[config.mk]
export PLATFORM = ihp-sg13g2
export DESIGN_NAME = inst_fetch
export DESIGN_NICKNAME = d
export VERILOG_FILES = /design/src/rtl/inst_fetch_pkg.sv /design/src/rtl/fetch_buffer.sv /design/src/rtl/inst_fetch.sv
export SDC_FILE = /design/constraint.sdc
export NUM_CORES = 1
export LEC_CHECK = 0
export BUFFER_PORTS_ARGS = -buffer_cell sg13g2_buf_2
export CAP_MARGIN = 0
export CORE_MARGIN = 24
export CORE_UTILIZATION = 59
export DETAILED_ROUTE_END_ITERATION = 12
export PLACE_DENSITY_LB_ADDON = 0.15
export SLEW_MARGIN = 25
export SYNTH_ARGS = -nofsm -noshare
export SYNTH_HDL_FRONTEND = slang
export SYNTH_SLANG_ARGS = --single-unit
[constraint.sdc]
create_clock -name clk -period 7.6 [get_ports clk]
set_input_delay 0.38 -clock clk [delete_from_list [all_inputs] [get_ports clk]]
set_output_delay 0.38 -clock clk [all_outputs]
set_load 0.02 [all_outputs]
[src/rtl/inst_fetch_pkg.sv]
// Shared definitions for the instruction fetch stage: default widths,
// fetch FSM state encodings and the canonical NOP instruction word.
package inst_fetch_pkg;

    localparam int ADDR_SIZE_DEF = 32;
    localparam int INST_SIZE_DEF = 32;

    // addi x0, x0, 0
    localparam logic [31:0] NOP_INST = 32'h0000_0013;

    // IDLE: nothing outstanding; WAIT: one outstanding, keep its response;
    // DROP: one outstanding, discard its response (PC was redirected).
    typedef enum logic [1:0] {
        IDLE = 2'd0,
        WAIT = 2'd1,
        DROP = 2'd2
    } fetch_state_e;

endpackage

[src/rtl/fetch_buffer.sv]
// Two-entry FIFO holding fetched {pc, instruction} pairs for decode.
// Clear has priority over push and pop; head is always visible.
module fetch_buffer
    import inst_fetch_pkg::*;
#(
    parameter int ADDR_SIZE = ADDR_SIZE_DEF,
    parameter int INST_SIZE = INST_SIZE_DEF
) (
    input  logic                 clk,
    input  logic                 reset,
    input  logic                 push_i,
    input  logic [ADDR_SIZE-1:0] push_pc_i,
    input  logic [INST_SIZE-1:0] push_inst_i,
    input  logic                 pop_i,
    input  logic                 clear_i,
    output logic [1:0]           count_o,
    output logic [ADDR_SIZE-1:0] head_pc_o,
    output logic [INST_SIZE-1:0] head_inst_o
);

    logic [ADDR_SIZE-1:0] pc_q   [2];
    logic [INST_SIZE-1:0] inst_q [2];
    logic                 wr_ptr_q;
    logic                 rd_ptr_q;
    logic [1:0]           count_q;
    logic                 do_push;
    logic                 do_pop;

    assign do_push = push_i & ~clear_i;
    assign do_pop  = pop_i & ~clear_i & (count_q != 2'd0);

    // Pointer and occupancy bookkeeping; a clear empties the FIFO outright.
    always_ff @(posedge clk or posedge reset) begin
        if (reset) begin
            wr_ptr_q <= 1'b0;
            rd_ptr_q <= 1'b0;
            count_q  <= 2'd0;
        end else if (clear_i) begin
            wr_ptr_q <= 1'b0;
            rd_ptr_q <= 1'b0;
            count_q  <= 2'd0;
        end else begin
            if (do_push) wr_ptr_q <= ~wr_ptr_q;
            if (do_pop)  rd_ptr_q <= ~rd_ptr_q;
            case ({do_push, do_pop})
                2'b10:   count_q <= count_q + 2'd1;
                2'b01:   count_q <= count_q - 2'd1;
                default: ;
            endcase
        end
    end

    // Entry storage, written at the tail; contents survive a clear.
    always_ff @(posedge clk or posedge reset) begin
        if (reset) begin
            pc_q[0]   <= '0;
            pc_q[1]   <= '0;
            inst_q[0] <= '0;
            inst_q[1] <= '0;
        end else if (do_push) begin
            pc_q[wr_ptr_q]   <= push_pc_i;
            inst_q[wr_ptr_q] <= push_inst_i;
        end
    end

    // The issue throttle upstream guarantees room for every push.
    a_no_push_full: assert property (@(posedge clk) disable iff (reset)
        !(do_push && count_q == 2'd2));

    assign count_o     = count_q;
    assign head_pc_o   = pc_q[rd_ptr_q];
    assign head_inst_o = inst_q[rd_ptr_q];

endmodule

[src/rtl/inst_fetch.sv]
// Instruction fetch stage: issues one instruction-memory request at a time,
// buffers responses in a 2-entry FIFO for decode and drops stale responses
// after a PC redirect. Back-to-back issue in the response cycle gives
// one instruction per cycle with a single-cycle memory.
module inst_fetch
    import inst_fetch_pkg::*;
#(
    parameter int ADDR_SIZE = ADDR_SIZE_DEF,
    parameter int INST_SIZE = INST_SIZE_DEF
) (
    input  logic                 clk,
    input  logic                 reset,
    input  logic [ADDR_SIZE-1:0] pc,
    output logic                 pcStall,
    input  logic                 flush,
    output logic                 imemReqValid,
    input  logic                 imemReqReady,
    output logic [ADDR_SIZE-1:0] imemAddr,
    input  logic                 imemRespValid,
    input  logic [INST_SIZE-1:0] imemRespData,
    output logic                 decValid,
    input  logic                 decReady,
    output logic [INST_SIZE-1:0] decInst,
    output logic [ADDR_SIZE-1:0] decPc
);

    fetch_state_e         state_q, state_d;
    logic [ADDR_SIZE-1:0] req_pc_q, req_pc_d;
    logic [1:0]           count;
    logic                 busy;
    logic                 pop;
    logic                 push;
    logic                 accept;
    logic [2:0]           occ;

    assign busy = (state_q != IDLE);
    assign pop  = decValid & decReady & ~flush;
    assign push = (state_q == WAIT) & imemRespValid & ~flush;

    // Slots committed after this cycle: buffered entries left plus the
    // in-flight response. A new request is only allowed if one stays free.
    assign occ = {1'b0, count} - {2'b00, pop} + {2'b00, busy};

    assign imemReqValid = ~reset & ~flush & (occ <= 3'd1)
                        & ((state_q == IDLE) | ((state_q == WAIT) & imemRespValid));
    assign accept   = imemReqValid & imemReqReady;
    assign imemAddr = {pc[ADDR_SIZE-1:2], 2'b00};
    assign pcStall  = reset | (~flush & ~accept);
    assign decValid = (count != 2'd0);

    // Next-state: track whether the single outstanding response is kept.
    always_comb begin
        state_d  = state_q;
        req_pc_d = req_pc_q;
        if (accept) req_pc_d = pc;
        case (state_q)
            IDLE: begin
                if (accept) state_d = WAIT;
            end
            WAIT: begin
                if (imemRespValid) state_d = accept ? WAIT : IDLE;
                else if (flush)    state_d = DROP;
            end
            DROP: begin
                if (imemRespValid) state_d = IDLE;
            end
            default: state_d = IDLE;
        endcase
    end

    // State and request-PC registers.
    always_ff @(posedge clk or posedge reset) begin
        if (reset) begin
            state_q  <= IDLE;
            req_pc_q <= '0;
        end else begin
            state_q  <= state_d;
            req_pc_q <= req_pc_d;
        end
    end

    fetch_buffer #(
        .ADDR_SIZE(ADDR_SIZE),
        .INST_SIZE(INST_SIZE)
    ) u_buf (
        .clk        (clk),
        .reset      (reset),
        .push_i     (push),
        .push_pc_i  (req_pc_q),
        .push_inst_i(imemRespData),
        .pop_i      (pop),
        .clear_i    (flush),
        .count_o    (count),
        .head_pc_o  (decPc),
        .head_inst_o(decInst)
    );

endmodule
==> results.txt, run 1 <==
Status - finished with violations
Violated checks - fanout limit
Reg2reg setup slack - 5620 ps
# IOs - 169
DR pass1 iterations - 4
Part of the power in registers - 0.532
Final Max Slew Viols - 0
Fraction of layout cells with a size suffix above 1 - 0.315
Via count - 4369
Comb pwr share - 0.149
Slew at the pin with the worst max-slew slack - 520 ps
Seq/Total Area, Yosys - 0.607
Row count - 39
Post-Syn Area - 13400 µm²
Slew headroom - 0.793
Postcts setup bufs - 0
Post-route ant nets - 0
CP cell instances - buf_1 > buf_1 > buf_1 > mux2_1 > buf_2
Clk buf depth - 3
H-Tree Depth - 5
Routed wl Metal4 - 159 µm
Yosys reg bits - 166
Hold Startpoint - imemRespValid
Vias per cell - 6.15
Reg2reg path depth - 7
Clk slew on worst S/H paths - 30 ps
Top cells by count, synth - mux2_1 (220), dfrbpq_1 (166), buf_1 (40)
Root buf cell - buf_8
Remaining Overflow, GRT - 0
WS Path Type - flip-flop to primary output
CTS Hold Bufs - 0
Int Power - 2.29 mW
Largest net degree at the start of global routing - 17
Min Clock Period, post-route - 2120 ps
Final nets - 776
DRC Markers - 0
Full die area - 39500 µm²
CP max FO - 8
Routed Metal2 length - 13100 µm
Final setup fails - 0
CORE AREA - 22100 µm²
Metal3 WL - 11300 µm
Post-cts resize count - 0
Min-delay worst type - input pin to flip-flop
Layout Cell Area excl Fill - 16100 µm²
RR Startpoint - state_q[1]$_DFFE_PP0P_
Commonest register cell after synthesis - dfrbpq_1
CTS tree - done
Clock latency on the worst-skew pair - 370 ps
Most common cell in the netlist - mux2_1
CP startpoint kind - flip-flop
Achievable frequency - 471 MHz
Synth top area share - 0.607
Diode count - 0
Final Hold Viols - 0
Wire length per cell - 34.6 µm
Crit share post-route - 0.279
CP required - 7220 ps
Post-DP Area - 14500 µm²
Mean Syn Cell Area - 27.3 µm²
Well Taps - 0
Clock buffer count from CTS - 49
Chip width - 199 µm
Height of the chip - 199 µm
Worst EP arrival - 1740 ps
Count of different cell masters after synthesis - 28
Ys Warns - 1
Peak supply drop - 1.81 mV
First-pass GRT wire length - 37100 µm
Pwr dens - 176 nW/µm²
Crit path capture type - primary output
Psw - 0.545 mW
1st-iter DRT viols - 148
IO Port Bufs - 166
Total power - 2.83 mW
Leakage - 525 nW
Pins over their fanout limit - 1
RSZ-0062 raised after global routing - false
Area leader, netlist - dfrbpq_1
Initial antenna violation count - 0
Max stage delay on crit path - 290 ps
# fillers - 869
Overall routing resource usage - 0.0840
Max Cap Viol - 0
Clock power share - 0.319
Slowest CP cell - buf_1
Clk sinks - 166
Final GP Congestion - 0.568
Setup_tns - 0 ps
Hold depth - 2
Cell mode on critical path - buf_1
Vias in the first global route - 5045
Layout area overhead - 20.2%
Cell count after synthesis - 491
Reg2reg end - u_buf.inst_q[38]$_DFFE_PP0P_
Initial core utilization - 0.604
Hold path endpoint - state_q[1]$_DFFE_PP0P_
Routed WL - 24600 µm
Top post-synthesis cells by area - dfrbpq_1 (61%), mux2_1 (30%), buf_1 (2.2%)
Switch share - 0.193
Worst Skew - 5.46 ps
Detailed placer's ending HPWL - 19000 µm
## cells by family after synthesis
family	Yosys count	synth area share
compound gates	6	0.00488
mux	225	0.306
simple gates	26	0.0191
other cells	1	0.000542
xor+xnor	3	0.00325
buf+inv	64	0.0591
flops	166	0.607
## how the worst max path moves through the flow
stage | startpoint | cells after the start | end
6_report | u_buf.rd_ptr_q$_DFFE_PP0P_ | 5 | decInst[17]
5_1_grt | u_buf.rd_ptr_q$_DFFE_PP0P_ | 5 | decInst[18]
4_1_cts | u_buf.rd_ptr_q$_DFFE_PP0P_ | 5 | decInst[17]
3_5_place_dp | decReady | 8 | req_pc_q[27]$_DFFE_PP0P_
3_3_place_gp | flush | 8 | u_buf.inst_q[50]$_DFFE_PP0P_
2_1_floorplan | reset | 6 | pcStall
## critical path: cells and delay by family (launching register included)
family   cells  cell delay [ps]
mux          1              230
buf+inv      4              900
flops        1              260
## routing by layer
layer   share of wire  vias to the layer above  GRT usage
Metal1              -                     2279          -
Metal2           0.53                     2064      0.205
Metal3           0.46                       26      0.138
Metal4         0.0065                        0          0
Metal5              0                        -          0
## layout make-up
class	instances	area (µm²)	area share
sequential	166	8130	0.506
clock inverter	6	32.7	0.00203
multi-input combinational	260	4460	0.277
timing repair buffer	225	1930	0.120
tie	2	14.5	0.000902
clock buffer	49	1500	0.0935
inverter	2	10.9	0.000677
## cells in the final DEF (no fill, tap or decap)
cell / netlist / routed
mux2_1: 220 / 220
buf_2: 2 / 166
dfrbpq_1: 166 / 166
buf_1: 40 / 59
buf_8: 3 / 33
buf_16: 5 / 16
inv_1: 2 / 8
mux2_2: 5 / 5
nor2_1: 5 / 5
nand2b_1: 4 / 4
nand4_1: 3 / 3
nand3b_1: 3 / 3
a21oi_1: 3 / 3
nor2b_2: 2 / 2
a221oi_1: 2 / 2
nand2_1: 2 / 2
xnor2_1: 2 / 2
tielo: 1 / 2
nor2_2: 1 / 1
or2_2: 1 / 1
or2_1: 1 / 1
nand3_1: 1 / 1
o21ai_1: 1 / 1
and3_1: 1 / 1
nor4_1: 1 / 1
xor2_1: 1 / 1
nor2b_1: 1 / 1
## power groups by stage
stage	Sequential, mW	Combinational [mW]	Clock, mW
after floorplan	1.50	0.279	0
after global placement	1.51	0.421	0
after detailed placement	1.52	0.427	0
after CTS	1.51	0.430	0.914
after global routing	1.52	0.455	0.953
final	1.51	0.422	0.904
## flip-flops by register name, summed over array words and instances (netlist names)
register / cells
u_buf.count_o: 2
u_buf.wr_ptr_q: 1
state_q: 2
u_buf.inst_q: 64
u_buf.pc_q: 64
req_pc_q: 32
u_buf.rd_ptr_q: 1
## through the flow
stage	utilization	std cells	hold WS [ps]	worst slack, ps
final	0.726	710	180	5480
after detailed placement	0.657	655	310	5320
after global routing	0.726	710	156	5380
after CTS	0.726	710	162	5460
after global placement	0.657	655	308	5410
after floorplan	-	492	299	3470
No activity file was read; power rests on OpenSTA's default activity.
==> run 2: changes to the inputs <==
--- a/config.mk
+++ b/config.mk
@@ -5,10 +5,11 @@
 export SDC_FILE = /design/constraint.sdc
 export NUM_CORES = 1
 export LEC_CHECK = 0
+export ABC_AREA = 1
 export BUFFER_PORTS_ARGS = -buffer_cell sg13g2_buf_2
 export CAP_MARGIN = 0
 export CORE_MARGIN = 24
-export CORE_UTILIZATION = 59
+export CORE_UTILIZATION = 50
 export DETAILED_ROUTE_END_ITERATION = 12
 export PLACE_DENSITY_LB_ADDON = 0.15
 export SLEW_MARGIN = 25
==> constraint.sdc (replaced) <==
create_clock -name clk -period 1.87 [get_ports clk]
set_input_delay 0.0935 -clock clk [delete_from_list [all_inputs] [get_ports clk]]
set_output_delay 0.0935 -clock clk [all_outputs]
set_load 0.02 [all_outputs]
==> results.txt, run 2 <==
DRC Markers - 0
CTS Hold Bufs - 71
Grt Metal3 use - 0.139
Commonest cells after routing, fill and taps aside - buf_2 (171), dfrbpq_1 (166), buf_1 (103)
Top post-synthesis cells by area - dfrbpq_1 (57%), mux2_1 (8.2%), nand2_2 (4.6%)
CP required - 1780 ps
Setup_tns - 0 ps
Min Clock Period, post-route - 1670 ps
Buf+Inv Stages, Crit Path - 3
Post-route ant nets - 0
Slew at the pin with the worst max-slew slack - 344 ps
Post-DP Area - 15500 µm²
CP startpoint kind - flip-flop
Well Taps - 0
Vias in the first global route - 6878
Diode count - 0
Full die area - 46700 µm²
Finished Core Util - 0.667
Remaining Overflow, GRT - 0
Pwr dens - 762 nW/µm²
Most common cell after layout, fill and taps aside - buf_2
Peak supply drop - 8.40 mV
Clock latency on the worst-skew pair - 380 ps
CORE AREA - 27300 µm²
Compound-cell area share of the yosys netlist - 0.0883
Clk slew on worst S/H paths - 30 ps
CTS tree - done
Largest net degree at the start of global routing - 17
Xor/xnor share of the synthesized area - 0
Most common cell in the netlist - dfrbpq_1
Min-delay worst type - input pin to flip-flop
Synth top area share - 0.575
Initial core utilization - 0.518
Status - finished with violations
CP max FO - 8
Yosys reg bits - 166
Biggest regs - u_buf.inst_q (64), u_buf.pc_q (64), req_pc_q (32)
Vias per cell - 5.68
H-Tree Depth - 5
Most used routing layer - Metal2
Commonest register cell after synthesis - dfrbpq_1
Final Max Slew Viols - 0
Wire length per cell - 26.7 µm
Postcts setup bufs - 0
CP cell instances - inv_1 > nand3_1 > nand2_1 > nand2_1 > nand3_1 > buf_1 > nand2_2 > nand2_2 > buf_2
Max stage delay on crit path - 300 ps
Initial antenna violation count - 0
GR Util Metal2 - 0.202
1st-iter DRT viols - 313
RSZ-0062 raised after global routing - false
Final Hold Slack - 74.3 ps
Detailed placer's ending HPWL - 22100 µm
DR pass1 iterations - 4
Ys Warns - 1
Count of different cell masters after synthesis - 22
Layout area overhead - 28.7%
Fraction of layout cells with a size suffix above 1 - 0.263
Cell count after synthesis - 784
Seq/Total Area, Yosys - 0.575
Layout Cell Area excl Fill - 18200 µm²
Clock buffer count from CTS - 49
Slowest CP cell - nand3_1
First-pass GRT wire length - 46400 µm
Max Cap Viol - 0
Overall routing resource usage - 0.0840
IO Port Bufs - 166
Slew headroom - 0.863
Post-Syn Area - 14100 µm²
Chip width - 216 µm
Achievable frequency - 599 MHz
Mean Syn Cell Area - 18.0 µm²
Final GP Congestion - 0.600
Area leader, netlist - dfrbpq_1
Worst Skew - 21.7 ps
Post-cts resize count - 0
Final setup fails - 0
Routed WL - 29400 µm
Violated checks - fanout limit
Post-synthesis mux area share - 0.0821
Root buf cell - buf_8
WS Path Type - flip-flop to primary output
Crit path capture type - primary output
Metal4 usage - 0.00101
Via count - 6250
Pins over their fanout limit - 1
Height of the chip - 216 µm
Final Hold Viols - 0
Worst EP arrival - 1580 ps
Row count - 43
Clk buf depth - 3
Simple-gate share of the synthesized area - 0.158
Crit share post-route - 0.893
Largest family of logic cells by synthesized area - simple AND/OR/NAND/NOR gates
# IOs - 169
Clk sinks - 166
Final nets - 1166
Family with the most delay on the worst path - simple AND/OR/NAND/NOR gates
Leakage - 713 nW
Top cells by count, synth - dfrbpq_1 (166), nand2_1 (85), inv_1 (71)
run 2: layout make-up:
class	count	area, µm²
Fill cell	1321	9100
Sequential cell	166	8130
Multi-Input combinational cell	458	4640
Timing Repair Buffer	346	3470
Clock buffer	49	1500
Inverter	73	403
Clock inverter	6	32.7
Tie cell	2	14.5
run 2: worst register-to-register path, stage by stage (launching register included):
cell and delay (ps):
dfrbpq_1 210, inv_1 90, nand3_1 60, nand2_1 50, nand2_1 120, nand3_1 300
buf_1 190, o21ai_1 60, dlygate4sd3_1 380
run 2: cell families after synthesis:
kind of cell           after synthesis
AO/OA/AOI/OAI                      137
buffers and inverters              159
flip-flops                         166
multiplexers                        64
other                                1
AND/OR/NAND/NOR                    257
run 2: layer usage:
metal | vias up | wire, µm
Metal5 | - | 31
Metal4 | 12 | 360
Metal3 | 86 | 13500
Metal2 | 2866 | 15500
Metal1 | 3286 | -
run 2: per-stage QoR:
stage / worst slack, ps / power (mW) / instances
global placement: 512 / 10.0 / 974
floorplan: 121 / 9.18 / 785
CTS: 186 / 14.0 / 1100
finish: 200 / 13.9 / 1100
detailed placement: 473 / 10.2 / 974
global route: 32.7 / 14.5 / 1100
run 2: worst paths after layout:
check,from,endpoint,slack (ps),cells past startpoint
hold / removal,decReady,u_buf.rd_ptr_q$_DFFE_PP0P_,70,5
setup reg to reg,u_buf.count_o[0]$_DFFE_PP0P_,state_q[0]$_DFFE_PP0P_,300,8
max in group asynchronous,reset,u_buf.inst_q[4]$_DFFE_PP0P_,1190,5
min in group asynchronous,reset,u_buf.inst_q[24]$_DFFE_PP0P_,160,3
hold reg to reg,req_pc_q[21]$_DFFE_PP0P_,req_pc_q[21]$_DFFE_PP0P_,290,2
setup / recovery,u_buf.count_o[0]$_DFFE_PP0P_,pcStall,200,9
run 2: where the power goes:
group / total [mW] / switching (mW) / internal (mW)
clock: 3.69 / 1.14 / 2.55
combinational: 2.87 / 1.54 / 1.33
sequential: 7.31 / 0.522 / 6.79
total: 13.9 / 3.20 / 10.7
==> run 3: changes to the inputs <==
--- a/config.mk
+++ b/config.mk
@@ -8,6 +8,7 @@
 export ABC_AREA = 1
 export BUFFER_PORTS_ARGS = -buffer_cell sg13g2_buf_2
 export CAP_MARGIN = 0
+export CORE_ASPECT_RATIO = 1.2
 export CORE_MARGIN = 24
 export CORE_UTILIZATION = 50
 export DETAILED_ROUTE_END_ITERATION = 12
==> results.txt, run 3 (synthesis results as in run 2) <==
Diode count - 0
Remaining Overflow, GRT - 0
CP required - 1780 ps
Clk buf depth - 3
Pins over their fanout limit - 1
# IOs - 169
RSZ-0062 raised after global routing - false
Well Taps - 0
Psw - 3.18 mW
Final nets - 1170
Via count - 6215
WS Path Type - flip-flop to primary output
Clk slew on worst S/H paths - 30 ps
Crit share post-route - 0.847
Final Max Slew Viols - 0
CORE AREA - 27800 µm²
Reg2reg path depth - 8
Part of the power in registers - 0.528
Hold path endpoint - u_buf.rd_ptr_q$_DFFE_PP0P_
Final Non-Filler Cells - 1104
Row count - 48
Post-route ant nets - 0
CP max FO - 8
CP startpoint kind - flip-flop
Post-cts resize count - 0
1st-iter DRT viols - 257
Comb pwr share - 0.206
Min-delay worst type - input pin to flip-flop
Clock latency on the worst-skew pair - 370 ps
Clock power share - 0.266
Fraction of layout cells with a size suffix above 1 - 0.261
Leakage - 746 nW
Routed WL - 28600 µm
Hold depth - 5
Most common cell after layout, fill and taps aside - buf_2
Achievable frequency - 632 MHz
CTS tree - done
# placed instances - 974
RR Startpoint - u_buf.count_o[0]$_DFFE_PP0P_
Status - finished with violations
Chip width - 202 µm
Vias per cell - 5.63
DRC Markers - 0
Biggest regs - u_buf.inst_q (64), u_buf.pc_q (64), req_pc_q (32)
Slew at the pin with the worst max-slew slack - 280 ps
Layout area overhead - 29.0%
Pwr dens - 759 nW/µm²
IO Port Bufs - 166
Detailed placer's ending HPWL - 21600 µm
Min Clock Period, post-route - 1580 ps
Worst Skew - 4.05 ps
Crit path capture type - primary output
Largest net degree at the start of global routing - 17
Final GP Congestion - 0.574
Wire length per cell - 25.9 µm
Clk sinks - 166
Max Cap Viol - 0
Worst EP arrival - 1490 ps
Violated checks - fanout limit
First-pass GRT wire length - 44700 µm
Reg2reg end - req_pc_q[21]$_DFFE_PP0P_
Reg2reg setup slack - 340 ps
Overall routing resource usage - 0.0824
Clock buffer count from CTS - 49
Setup_tns - 0 ps
Int Power - 10.7 mW
H-Tree Depth - 5
DR pass1 iterations - 4
Hold Startpoint - decReady
Root buf cell - buf_8
Initial antenna violation count - 0
Slew headroom - 0.888
Final setup fails - 0
Vias in the first global route - 6700
Full die area - 46800 µm²
Commonest cells after routing, fill and taps aside - buf_2 (170), dfrbpq_1 (166), buf_1 (107)
Height of the chip - 232 µm
Initial core utilization - 0.509
Switch share - 0.229
Peak supply drop - 6.46 mV
Final Hold Viols - 0
-- run 3: changes by cell type in the layout (fill, tap and decap cells not counted) --
cell           previous run  this run
buf_1                   103       107
dlygate4sd3_1            71        72
buf_2                   171       170
-- run 3: area by class of cell --
class                           count  area (µm²)
Clock buffer                       49        1500
Clock inverter                      6        32.7
Fill cell                        1333        9540
Inverter                           73         403
Multi-Input combinational cell    458        4640
Sequential cell                   166        8130
Tie cell                            2        14.5
Timing Repair Buffer              350        3510
-- run 3: power by group through the flow --
stage | clock network (mW) | logic, mW | registers [mW]
2_1_floorplan | 0 | 1.99 | 7.19
3_3_place_gp | 0 | 2.72 | 7.30
3_5_place_dp | 0 | 2.78 | 7.34
4_1_cts | 3.72 | 2.90 | 7.31
5_1_grt | 3.89 | 3.18 | 7.40
6_report | 3.69 | 2.85 | 7.30
-- run 3: timing repair --
| action | CTS | global route |
|---|---|---|
| hold endpoints to repair | 99 | 0 |
| endpoints found under the setup margin | 0 | 1 |
| setup buffers | 0 | 3 |
| hold buffers | 72 | 0 |
-- run 3: layer usage --
layer | vias up | global-route usage | routed length (µm)
Metal5 | - | 0 | 0
Metal4 | 0 | 0.000558 | 258
Metal3 | 58 | 0.135 | 13100
Metal2 | 2858 | 0.199 | 15300
Metal1 | 3299 | - | -
-- run 3: stage by stage --
| step | utilization | power (mW) | hold WS [ps] | setup slack [ps] | cell area [µm²] |
|---|---|---|---|---|---|
| final | 0.657 | 13.8 | 67.7 | 287 | 18200 |
| after CTS | 0.656 | 13.9 | 52.8 | 96.4 | 18200 |
| after global placement | 0.558 | 10.0 | 276 | 458 | 15500 |
| after floorplan | - | 9.18 | 205 | 121 | 14200 |
| after detailed placement | 0.558 | 10.1 | 279 | 391 | 15500 |
| after global routing | 0.657 | 14.5 | 61.2 | 138 | 18200 |
-- run 3: worst max path at each step --
| stage | slack [ps] | endpoint | startpoint | cells after the start |
|---|---|---|---|---|
| final | 290 | pcStall | u_buf.count_o[0]$_DFFE_PP0P_ | 9 |
| after global routing | 140 | pcStall | u_buf.count_o[0]$_DFFE_PP0P_ | 9 |
| after CTS | 100 | pcStall | u_buf.count_o[0]$_DFFE_PP0P_ | 9 |
| after detailed placement | 390 | u_buf.inst_q[35]$_DFFE_PP0P_ | state_q[0]$_DFFE_PP0P_ | 9 |
| after global placement | 460 | u_buf.pc_q[51]$_DFFE_PP0P_ | state_q[0]$_DFFE_PP0P_ | 9 |
| after floorplan | 120 | req_pc_q[0]$_DFFE_PP0P_ | reset | 1 |
-- run 3: worst max-delay path, stage by stage (launching register included) --
cell and delay, ps:
dfrbpq_1 200, inv_1 100, nand3_1 120, nand2_1 60, nand2_1 170, nand3_1 150
buf_1 140, nand2_2 60, nand2_2 30, buf_2 100
